`config.mk`:
```
export PLATFORM = ihp-sg13g2
export DESIGN_NAME = mod_demodulator
export DESIGN_NICKNAME = d
export VERILOG_FILES = /design/src/rtl/lab5_pkg.sv /design/src/rtl/demod_accum.sv /design/src/rtl/mod_demodulator.sv
export SDC_FILE = /design/constraint.sdc
export NUM_CORES = 1
export LEC_CHECK = 0
export ABC_AREA = 1
export BUFFER_PORTS_ARGS = -buffer_cell sg13g2_buf_2
export CAP_MARGIN = 20
export CORE_MARGIN = 22
export CORE_UTILIZATION = 38
export DETAILED_ROUTE_END_ITERATION = 10
export PLACE_DENSITY = 0.57
export SKIP_CTS_REPAIR_TIMING = 1
export SKIP_LAST_GASP = 1
export SLEW_MARGIN = 10
export SYNTH_ARGS = -nofsm -noshare
export SYNTH_HDL_FRONTEND = slang
export SYNTH_SLANG_ARGS = --single-unit
```
`constraint.sdc`:
```
create_clock -name clk -period 5 [get_ports clk]
set_input_delay 0.25 -clock clk [delete_from_list [all_inputs] [get_ports clk]]
set_output_delay 0.25 -clock clk [all_outputs]
set_load 0.01 [all_outputs]
```
`src/rtl/lab5_pkg.sv`:
```
// Shared definitions for the lab 5 signal path: modulation select codes,
// sample width and the demodulator state encoding.
package lab5_pkg;

  localparam int SAMPLE_W = 12;

  localparam logic [3:0] MOD_ASK  = 4'd0;
  localparam logic [3:0] MOD_BPSK = 4'd2;

  typedef enum logic [1:0] {
    IDLE  = 2'd0,
    SYNC  = 2'd1,
    INTEG = 2'd2
  } demod_state_t;

endpackage

```
`src/rtl/demod_accum.sv`:
```
// Per-sample term generation (magnitude for ASK, product for BPSK), the two
// symbol accumulators and the sample counter.
module demod_accum
  import lab5_pkg::*;
#(
  parameter int ACC_W = 40,
  parameter int CNT_W = 13
) (
  input  logic                       clk,
  input  logic                       rst_n,
  input  logic                       ask_mode,
  input  logic                       clear,
  input  logic                       load,
  input  logic                       add,
  input  logic signed [SAMPLE_W-1:0] mod_in,
  input  logic signed [SAMPLE_W-1:0] sin_ref,
  output logic signed [ACC_W-1:0]    acc_a,
  output logic signed [ACC_W-1:0]    acc_b,
  output logic [CNT_W-1:0]           cnt
);

  logic [SAMPLE_W:0]             abs_mod;
  logic [SAMPLE_W:0]             abs_sin;
  logic signed [2*SAMPLE_W-1:0]  prod;
  logic signed [ACC_W-1:0]       term_a;
  logic signed [ACC_W-1:0]       term_b;

  // Magnitudes are one bit wider so that -2048 maps to +2048.
  always_comb begin
    abs_mod = mod_in[SAMPLE_W-1] ? (~{mod_in[SAMPLE_W-1], mod_in}) + (SAMPLE_W+1)'(1)
                                 : {1'b0, mod_in};
    abs_sin = sin_ref[SAMPLE_W-1] ? (~{sin_ref[SAMPLE_W-1], sin_ref}) + (SAMPLE_W+1)'(1)
                                  : {1'b0, sin_ref};
    prod    = mod_in * sin_ref;
    if (ask_mode) begin
      term_a = {{(ACC_W-SAMPLE_W-1){1'b0}}, abs_mod};
      term_b = {{(ACC_W-SAMPLE_W-1){1'b0}}, abs_sin};
    end else begin
      term_a = {{(ACC_W-2*SAMPLE_W){prod[2*SAMPLE_W-1]}}, prod};
      term_b = '0;
    end
  end

  always_ff @(posedge clk or negedge rst_n) begin
    if (!rst_n) begin
      acc_a <= '0;
      acc_b <= '0;
      cnt   <= '0;
    end else if (clear) begin
      acc_a <= '0;
      acc_b <= '0;
      cnt   <= '0;
    end else if (load) begin
      acc_a <= term_a;
      acc_b <= term_b;
      cnt   <= CNT_W'(1);
    end else if (add) begin
      acc_a <= acc_a + term_a;
      acc_b <= acc_b + term_b;
      cnt   <= cnt + CNT_W'(1);
    end
  end

endmodule

```
`src/rtl/mod_demodulator.sv`:
```
// Coherent ASK/BPSK demodulator: symbol-synchronous integrate-and-decide with
// bit/error counters against the transmitted LFSR bit.
//
// state | meaning
// IDLE  | mod_sel unsupported, accumulators held at zero
// SYNC  | waiting for sym_strobe, partial symbol discarded
// INTEG | accumulating samples, decide on the next strobe
module mod_demodulator
  import lab5_pkg::*;
#(
  parameter int MAX_SAMPLES = 4096,
  parameter int ACC_W       = 40
) (
  input  logic                clk,
  input  logic                rst_n,
  input  logic [3:0]          mod_sel,
  input  logic [SAMPLE_W-1:0] mod_in,
  input  logic [SAMPLE_W-1:0] sin_ref,
  input  logic                sym_strobe,
  input  logic                lfsr_ref,
  input  logic                clr_cnt,
  output logic                bit_out,
  output logic                bit_valid,
  output logic                bit_err,
  output logic                overrun,
  output logic [15:0]         bit_cnt,
  output logic [15:0]         err_cnt
);

  localparam int CNT_W = $clog2(MAX_SAMPLES + 1);

  demod_state_t            state, state_nxt;
  logic [3:0]              sel_q;
  logic                    ref_bit;
  logic                    sel_ok, sel_chg, ask_mode;
  logic                    acc_clear, acc_load, acc_add, decide, ovr;
  logic signed [ACC_W-1:0] acc_a, acc_b;
  logic [CNT_W-1:0]        cnt;
  logic [ACC_W:0]          ask_lhs, ask_rhs;
  logic                    dec_bit;

  assign sel_ok   = (mod_sel == MOD_ASK) || (mod_sel == MOD_BPSK);
  assign sel_chg  = (mod_sel != sel_q);
  assign ask_mode = (mod_sel == MOD_ASK);

  demod_accum #(
    .ACC_W (ACC_W),
    .CNT_W (CNT_W)
  ) u_accum (
    .clk      (clk),
    .rst_n    (rst_n),
    .ask_mode (ask_mode),
    .clear    (acc_clear),
    .load     (acc_load),
    .add      (acc_add),
    .mod_in   (mod_in),
    .sin_ref  (sin_ref),
    .acc_a    (acc_a),
    .acc_b    (acc_b),
    .cnt      (cnt)
  );

  // ASK accumulators are never negative, so an unsigned compare is exact.
  assign ask_lhs = {acc_a, 1'b0};
  assign ask_rhs = {1'b0, acc_b};
  assign dec_bit = ask_mode ? (ask_lhs > ask_rhs) : ~acc_a[ACC_W-1];

  always_comb begin
    state_nxt = state;
    acc_clear = 1'b0;
    acc_load  = 1'b0;
    acc_add   = 1'b0;
    decide    = 1'b0;
    ovr       = 1'b0;
    case (state)
      IDLE: begin
        acc_clear = 1'b1;
        if (sel_ok) state_nxt = SYNC;
      end
      SYNC: begin
        if (!sel_ok) begin
          state_nxt = IDLE;
          acc_clear = 1'b1;
        end else if (sym_strobe) begin
          state_nxt = INTEG;
          acc_load  = 1'b1;
        end else begin
          acc_clear = 1'b1;
        end
      end
      INTEG: begin
        if (!sel_ok) begin
          state_nxt = IDLE;
          acc_clear = 1'b1;
        end else if (sel_chg) begin
          state_nxt = SYNC;
          acc_clear = 1'b1;
        end else if (sym_strobe) begin
          decide   = 1'b1;
          acc_load = 1'b1;
        end else if (cnt == CNT_W'(MAX_SAMPLES)) begin
          ovr       = 1'b1;
          acc_clear = 1'b1;
          state_nxt = SYNC;
        end else begin
          acc_add = 1'b1;
        end
      end
      default: begin
        state_nxt = IDLE;
        acc_clear = 1'b1;
      end
    endcase
  end

  always_ff @(posedge clk or negedge rst_n) begin
    if (!rst_n) begin
      state     <= IDLE;
      sel_q     <= '0;
      ref_bit   <= 1'b0;
      bit_out   <= 1'b0;
      bit_valid <= 1'b0;
      bit_err   <= 1'b0;
      overrun   <= 1'b0;
      bit_cnt   <= '0;
      err_cnt   <= '0;
    end else begin
      state     <= state_nxt;
      sel_q     <= mod_sel;
      bit_valid <= decide;
      overrun   <= ovr;
      if (acc_load) ref_bit <= lfsr_ref;
      if (decide) begin
        bit_out <= dec_bit;
        bit_err <= dec_bit ^ ref_bit;
      end
      if (clr_cnt) begin
        bit_cnt <= '0;
        err_cnt <= '0;
      end else if (decide) begin
        if (bit_cnt != 16'hFFFF) bit_cnt <= bit_cnt + 16'd1;
        if ((dec_bit ^ ref_bit) && (err_cnt != 16'hFFFF)) err_cnt <= err_cnt + 16'd1;
      end
    end
  end

endmodule

```
==> flow_metrics.tcl, run 1 <==
set metrics [dict create \
    outcome "finished, violations left" \
    violations "max-fanout violations" \
    core_area_sq_um 74700 \
    whs_path_depth 3 \
    final_cell_mix "nand2_1, inv_1, buf_1" \
    fillers 4884 \
    remaining_drc_errors 0 \
    syn_avg_cell_area_sq_um 11.3 \
    crit_buf_inv 5 \
    final_cells 2835 \
    crit_path_end_kind "register" \
    drt_iter0_drc 625 \
    critical_path_cell_count 49 \
    hold_path_startpoint "lfsr_ref" \
    grt_pass1_wl_mm 95.3 \
    slew_violations 0 \
    die_x_microns 319 \
    ys_top_cells_by_area "dfrbpq_1, xnor2_1, nand2_1" \
    setup_violations 0 \
    viasPerCell 5.68 \
    p_leak_nw 2790 \
    reg2reg_from "u_accum.acc_b[1]$_DFF_PN0_" \
    wirelength_mm 59.4 \
    max_freq_mhz 217 \
    gp_congestion 0.489 \
    postPlaceCellArea_sq_um 29600 \
    grt_usage 0.0755 \
    skew_ps 12.9 \
    metal2_length_mm 31.1 \
    wire_per_inst_microns 20.9 \
    taps 0 \
    syn_area_sq_um 28700 \
    antenna_left 0 \
    worstPathRequired_ps 5250 \
    yosys_warnings 1 \
    pin_count 69 \
    fin_crit_sh 0.923 \
    cts-root-buf "buf_8" \
    dp_cells 2717 \
    rsz0062_at_grt "yes" \
    p_per_area_nw_per_um2 263 \
    firstDrtPassIters 5 \
    via_count 16098 \
    clk_path_buf_depth 3 \
    synth.top_cell.area_share 0.232 \
    fin_crit_ps 4620 \
    drv_fanout 1 \
    slew_headroom 0.824 \
    die_h_microns 319 \
    row_count 72 \
    wl_metal3_mm 26.8 \
    cp_top_family "simple AND/OR/NAND/NOR gates" \
    cts_tree "built" \
    cp_slowest_cell "xor2_1" \
    synth_cell_types 35 \
    worst_slew_pin_slew_ps 441 \
    hp-class "input pin to register" \
    fin_nets 2862 \
    rr_worst_depth 67 \
    cp_max_fo 8 \
    worstSkewPairLatency_ps 370 \
    arrival_ps 4860 \
    max_stage_delay_ps 180 \
    grt_pass1_vias 15742 \
    crit_path_start "sin_ref[4]" \
    syn2layout_area_growth_pct 11.9 \
    cap_violations 0 \
    crit_type "input pin to register" \
    htree_levels 5 \
    portBuffers 68 \
    fin_ws_ps 383 \
    grt_max_degree 17 \
    post-route-util 0.429 \
    ir_worst_vdd_mv 13.0 \
    tns_ps 0 \
    yosysTopAreaCell "dfrbpq_1" \
    synth_nets 2564 \
    hold_viol 0 \
    diodes 0 \
    clk_pin_slew_ps 20 \
    cp-start-kind "input pin" \
    place_ws_ps -48.3 \
    synth-seq-cells 136 \
    grt_antenna_before_repair 0 \
    die_area_sq_um 102000 \
    seq_area_frac_synth 0.232 \
    drive_above_1_share 0.122 \
    hpwl_mm 48.8 \
    gr-total-overflow 0 \
    syn_inst 2531 \
    layout_commonest_cell "nand2_1" \
    cts_sinks 136 \
    wl_metal4_mm 1.45 \
    path_common_cell "nand2_2" \
    final_area_sq_um 32100 \
    start_util 0.384 \
    cts_buffers 49 \
]
==> path summary, 6_finish.rpt <==
kind | slack [ps] | to
worst max-delay path | 380 | u_accum.acc_a[39]$_DFF_PN0_
worst min-delay path | 50 | ref_bit$_DFFE_PN0P_
worst max register to register | 850 | u_accum.acc_b[39]$_DFF_PN0_
worst min register to register | 310 | u_accum.acc_b[37]$_DFF_PN0_
max in group asynchronous | 3580 | u_accum.acc_b[13]$_DFF_PN0_
min in group asynchronous | 90 | err_cnt[12]$_DFFE_PN0P_
==> power by group <==
group	internal (mW)	total (mW)	switching (mW)
sequential	1.52	1.54	0.0184
clock	0.952	1.36	0.403
combinational	2.42	5.56	3.14
total	4.89	8.45	3.56
==> metrics by stage <==
step | power, mW | hold WS, ps
after floorplan | 5.74 | 270
final | 8.45 | 51.0
after detailed placement | 6.80 | 299
after global placement | 6.72 | 297
after CTS | 8.19 | -30.1
after global routing | 9.20 | 23.6
==> synthesized netlist by cell type <==
cell,n
nand2_2,66
nor2_1,268
dfrbpq_1,136
nand2b_2,4
mux2_1,1
buf_16,2
nand3_1,162
or2_1,5
nor3_1,95
xor2_1,89
and2_1,44
inv_2,30
buf_2,34
nor2_2,28
nand4_1,16
nor4_1,15
nor3_2,3
inv_4,2
nor2b_1,64
a22oi_1,29
o21ai_1,109
inv_1,301
xnor2_1,206
a21oi_1,179
buf_1,51
and3_1,2
a21o_1,39
a21oi_2,5
nand2_1,397
nand3b_1,23
a221oi_1,12
nand2b_1,75
buf_8,21
buf_4,16
nor2b_2,2
==> area by class of cell <==
cell class / instances / area (sq um) / area share
clock buffer: 49 / 1500 / 0.0469
clock inverter: 8 / 43.5 / 0.00136
inverter: 333 / 1890 / 0.0588
multi-input combinational: 1938 / 18900 / 0.588
sequential: 136 / 6660 / 0.208
timing repair buffer: 371 / 3140 / 0.0978
==> registers in the layout, indices dropped and copies added (netlist names) <==
signal,flops
bit_cnt,16
bit_err,1
bit_out,1
bit_valid,1
err_cnt,16
overrun,1
ref_bit,1
sel_q,4
state,2
u_accum.acc_a,40
u_accum.acc_b,40
u_accum.cnt,13
==> kinds of logic after synthesis <==
kind of cell,after synthesis,synth area share
simple gates,1269,0.372
buf+inv,457,0.118
compound gates,373,0.128
xor+xnor,295,0.149
flops,136,0.232
mux,1,0.000633
==> routing by layer <==
| layer | vias to the layer above | track usage | part of all wire |
|---|---|---|---|
| Metal5 | - | 0 | 0.00035 |
| Metal4 | 2 | 0.000293 | 0.024 |
| Metal1 | 8723 | - | - |
| Metal3 | 285 | 0.127 | 0.45 |
| Metal2 | 7088 | 0.181 | 0.52 |
==> worst register-to-register path, delay by kind of cell (launching register included) <==
family / cells / stage delay (ps)
simple gates: 37 / 2510
buf+inv: 24 / 830
compound gates: 5 / 350
xor+xnor: 1 / 130
flops: 1 / 200
No activity file was read; power rests on OpenSTA's default activity.
==> run 2: changes to the inputs <==
--- a/config.mk
+++ b/config.mk
@@ -14,7 +14,6 @@
 export PLACE_DENSITY = 0.57
 export SKIP_CTS_REPAIR_TIMING = 1
 export SKIP_LAST_GASP = 1
-export SLEW_MARGIN = 10
 export SYNTH_ARGS = -nofsm -noshare
 export SYNTH_HDL_FRONTEND = slang
 export SYNTH_SLANG_ARGS = --single-unit
==> constraint.sdc (replaced) <==
create_clock -name clk -period 4.33 [get_ports clk]
set_input_delay 0.2165 -clock clk [delete_from_list [all_inputs] [get_ports clk]]
set_output_delay 0.2165 -clock clk [all_outputs]
set_load 0.01 [all_outputs]
==> run 2 against run 1 <==
The run ends with max-fanout violations, negative setup slack unresolved. Non-clock buffer count up 572. Utilization up 6.1 points. Combinational power grew 39%. Sequential share of layout area down 2.6 points. Largest cell class unchanged.
==> flow_metrics.tcl, run 2 (synthesis results as in run 1) <==
set metrics [dict create \
    wl_metal4_mm 1.54 \
    antenna_left 0 \
    hpwl_mm 53.2 \
    ir_worst_vdd_mv 18.5 \
    htree_levels 5 \
    cts_buffers 49 \
    start_util 0.384 \
    gp_congestion 0.493 \
    metal2_length_mm 35.1 \
    wire_per_inst_microns 18.9 \
    worst_slew_pin_slew_ps 477 \
    setup_violations 7 \
    firstDrtPassIters 7 \
    cts_tree "built" \
    gr-total-overflow 0 \
    fin_ws_ps -214 \
    rsz0062_at_grt "yes" \
    drt_iter0_drc 612 \
    grt_antenna_before_repair 0 \
    reg2reg_from "u_accum.acc_b[1]$_DFF_PN0_" \
    viasPerCell 5.23 \
    skew_ps 9.71 \
    cts_sinks 136 \
    final_area_sq_um 36700 \
    timing.rr.end "u_accum.acc_b[39]$_DFF_PN0_" \
    core_area_sq_um 74700 \
    clk_path_buf_depth 3 \
    crit_path_end_kind "register" \
    post-route-util 0.491 \
    portBuffers 68 \
    cts-root-buf "buf_8" \
    top_layer_used "Metal4" \
    reg2reg_slack_ps 180 \
    p_leak_nw 2530 \
    max_stage_delay_ps 230 \
    cp_top_family "simple AND/OR/NAND/NOR gates" \
    max_freq_mhz 220 \
    remaining_drc_errors 0 \
    layout_commonest_cell "buf_1" \
    violations "max-fanout violations, negative setup slack" \
    crit_type "input pin to register" \
    wl_metal3_mm 27.9 \
    fin_nets 3434 \
    via_count 17807 \
    fillers 4754 \
    fin_crit_sh 1.05 \
    slew_violations 0 \
    die_x_microns 319 \
    final_cell_mix "buf_1, nand2_1, inv_1" \
    largestRegisters "u_accum.acc_a (40), u_accum.acc_b (40)" \
    cp_slowest_cell "xnor2_1" \
    cap_violations 0 \
    clk_pin_slew_ps 30 \
    row_count 72 \
    drive_above_1_share 0.123 \
    path_common_cell "nand2_2" \
    syn2layout_area_growth_pct 27.8 \
    critical_path_cell_count 51 \
    cp_max_fo 7 \
    hold_viol 0 \
    taps 0 \
    die_h_microns 319 \
    p_per_area_nw_per_um2 302 \
    die_area_sq_um 102000 \
    grt_usage 0.0819 \
    slew_headroom 0.810 \
    worstPathRequired_ps 4580 \
    grt_pass1_vias 17632 \
    cp-start-kind "input pin" \
    rr_worst_depth 67 \
    postPlaceCellArea_sq_um 33800 \
    drv_fanout 1 \
    grt_max_degree 17 \
    hp-class "input pin to register" \
    diodes 0 \
    crit_buf_inv 5 \
    outcome "finished, violations left" \
    wirelength_mm 64.5 \
    crit_end "u_accum.acc_a[39]$_DFF_PN0_" \
    crit_path_start "mod_in[4]" \
    worstSkewPairLatency_ps 370 \
    pin_count 69 \
    fin_crit_ps 4540 \
    arrival_ps 4790 \
    grt_pass1_wl_mm 104 \
]
## run 2: cell count changes in the layout (fill, tap and decap cells not counted), moves of 5 or more
cell     previous run  this run
buf_1             264       786
buf_8              40        50
nor2b_2             3         8
nand2_1           366       360
buf_2              74       115
nand2_2            97       103
nor2b_1            63        58
## run 2: final cells by class
cell class / instances / area (sq um) / area share
timing repair buffer: 943 / 7610 / 0.208
inverter: 333 / 1890 / 0.0515
clock inverter: 8 / 43.5 / 0.00119
clock buffer: 49 / 1500 / 0.0410
multi-input combinational: 1938 / 19000 / 0.517
sequential: 136 / 6660 / 0.182
## run 2: how the worst min path moves through the flow
stage | start | end | depth (start not counted)
2_1_floorplan | mod_sel[0] | sel_q[0]$_DFF_PN0_ | 0
3_3_place_gp | u_accum.acc_b[37]$_DFF_PN0_ | u_accum.acc_b[37]$_DFF_PN0_ | 2
3_5_place_dp | u_accum.acc_b[37]$_DFF_PN0_ | u_accum.acc_b[37]$_DFF_PN0_ | 2
4_1_cts | mod_sel[0] | sel_q[0]$_DFF_PN0_ | 2
5_1_grt | mod_sel[2] | sel_q[2]$_DFF_PN0_ | 2
6_report | mod_sel[2] | sel_q[2]$_DFF_PN0_ | 2
## run 2: stage by stage
stage	setup TNS, ps	setup slack (ps)	hold slack (ps)	power, mW	instances
floorplan	-114	-79.5	249	6.63	2531
global placement	-5290	-501	296	8.90	3275
detailed placement	-7530	-660	303	9.06	3275
CTS	-1180	-265	-1.89	10.7	3332
global route	-7860	-691	2.56	12.1	3407
finish	-677	-214	29.7	11.1	3407
## run 2: per-layer routing
metal   vias to the layer above  GRT usage
Metal1                     9863          -
Metal2                     7685      0.202
Metal3                      259      0.132
Metal4                        0          0
Metal5                        -          0
## run 2: where the power goes
group          switching (mW)  total [mW]  internal (mW)
logic                    4.01        7.72           3.70
clock network           0.465        1.57           1.10
registers              0.0212        1.77           1.75
total                    4.50        11.1           6.55
==> run 3: changes to the inputs <==
--- a/config.mk
+++ b/config.mk
@@ -12,6 +12,7 @@
 export CORE_UTILIZATION = 38
 export DETAILED_ROUTE_END_ITERATION = 10
 export PLACE_DENSITY = 0.57
+export RECOVER_POWER = 25
 export SKIP_CTS_REPAIR_TIMING = 1
 export SKIP_LAST_GASP = 1
 export SYNTH_ARGS = -nofsm -noshare
==> run 3 against run 2 <==
The run still ends with max-fanout violations, negative setup slack unresolved. Sequential power is essentially flat. Critical path depth rose by 3. Design area shrank 0.16%. Via count is essentially flat. Combinational power hardly changed. Die area did not move. Clock skew about the same. Routed wire length barely moved. Register-to-register slack about the same. Fmax up 0.20%. Worst hold slack improved by 9.1 ps. Setup slack gained 9.2 ps. Critical endpoint unchanged.
==> flow_metrics.tcl, run 3 (synthesis results as in run 1) <==
set metrics [dict create \
    viasPerCell 5.23 \
    wire_per_inst_microns 18.9 \
    max_freq_mhz 221 \
    cp_top_family "simple AND/OR/NAND/NOR gates" \
    gr-total-overflow 0 \
    fin_ws_ps -205 \
    worstPathRequired_ps 4580 \
    p_sw_frac 0.407 \
    firstDrtPassIters 7 \
    pin_count 69 \
    cts-root-buf "buf_8" \
    setup_violations 7 \
    wirelength_mm 64.5 \
    grt_max_degree 17 \
    worstSkewPairLatency_ps 370 \
    cp_max_fo 5 \
    arrival_ps 4780 \
    largestRegisters "u_accum.acc_a (40), u_accum.acc_b (40)" \
    hp-class "input pin to register" \
    drt_iter0_drc 635 \
    cts_buffers 49 \
    htree_levels 5 \
    cts_sinks 136 \
    grt_antenna_before_repair 0 \
    ir_worst_vdd_mv 18.5 \
    post-route-util 0.490 \
    drive_above_1_share 0.122 \
    row_count 72 \
    crit_type "input pin to register" \
    path_common_cell "nand2_2" \
    clk_path_buf_depth 3 \
    tns_ps -680 \
    worst_slew_pin_slew_ps 478 \
    p_per_area_nw_per_um2 302 \
    grt_pass1_vias 17632 \
    cts_tree "built" \
    p_leak_nw 2540 \
    max_stage_delay_ps 170 \
    hold_viol 0 \
    drv_fanout 1 \
    antenna_left 0 \
    postPlaceCellArea_sq_um 33800 \
    start_util 0.384 \
    cap_violations 0 \
    outcome "finished, violations left" \
    fin_crit_ps 4530 \
    fin_nets 3434 \
    power.internal_mw 6.55 \
    diodes 0 \
    final_cell_mix "buf_1, nand2_1, inv_1" \
    crit_buf_inv 5 \
    taps 0 \
    layout_commonest_cell "buf_1" \
    gp_congestion 0.493 \
    remaining_drc_errors 0 \
    cp-start-kind "input pin" \
    die_x_microns 319 \
    violations "max-fanout violations, negative setup slack" \
    crit_path_end_kind "register" \
    syn2layout_area_growth_pct 27.6 \
    die_area_sq_um 102000 \
    seq_power_share 0.160 \
    rsz0062_at_grt "yes" \
    die_h_microns 319 \
    skew_ps 9.78 \
    slew_headroom 0.809 \
    combPwrFrac 0.698 \
    place_ws_ps -660 \
    power_switching_mw 4.50 \
    grt_usage 0.0819 \
    clk_pin_slew_ps 30 \
    via_count 17813 \
    grt_pass1_wl_mm 104 \
    fin_crit_sh 1.05 \
    final_area_sq_um 36600 \
    portBuffers 68 \
    core_area_sq_um 74700 \
    p_clk_frac 0.142 \
    slew_violations 0 \
    hpwl_mm 53.2 \
    cp_slowest_cell "nand3_1" \
]
==> run 3: stage by stage <==
stage | power, mW | cells | hold WS [ps]
final | 11.1 | 3407 | 38.8
after detailed placement | 9.06 | 3275 | 303
after global placement | 8.90 | 3275 | 296
after CTS | 10.7 | 3332 | -1.89
after floorplan | 6.63 | 2531 | 249
after global routing | 12.1 | 3407 | 16.0
==> run 3: power groups by stage <==
stage,Sequential (mW),Clock (mW),Combinational (mW)
detailed placement,1.79,0,7.27
finish,1.77,1.57,7.71
global route,1.78,1.64,8.72
floorplan,1.78,0,4.85
CTS,1.77,1.58,7.31
global placement,1.79,0,7.11
==> run 3: worst paths after layout <==
| kind | slack (ps) | from | cells after the start | to |
|---|---|---|---|---|
| max reg2reg | 180 | u_accum.acc_b[1]$_DFF_PN0_ | 67 | u_accum.acc_b[39]$_DFF_PN0_ |
| max in group asynchronous | 3120 | rst_n | 5 | u_accum.acc_a[9]$_DFF_PN0_ |
| max | -200 | mod_in[4] | 54 | u_accum.acc_a[39]$_DFF_PN0_ |
| min in group asynchronous | 170 | rst_n | 1 | bit_cnt[3]$_DFFE_PN0P_ |
| min reg2reg | 310 | u_accum.acc_b[32]$_DFF_PN0_ | 2 | u_accum.acc_b[32]$_DFF_PN0_ |
| min | 40 | mod_sel[2] | 2 | sel_q[2]$_DFF_PN0_ |
==> run 3: routing by layer <==
| metal | global-route usage | wire [microns] | vias up |
|---|---|---|---|
| Metal3 | 0.132 | 27900 | 263 |
| Metal5 | 0 | 0 | - |
| Metal1 | - | - | 9866 |
| Metal2 | 0.202 | 35100 | 7684 |
| Metal4 | 0 | 1560 | 0 |
==> run 3: final cells by class <==
type,instances,area [sq um]
clock buffer,49,1500
multi-input combinational,1938,19000
fill,4756,38100
timing repair buffer,943,7550
clock inverter,8,43.5
sequential,136,6660
inverter,333,1890
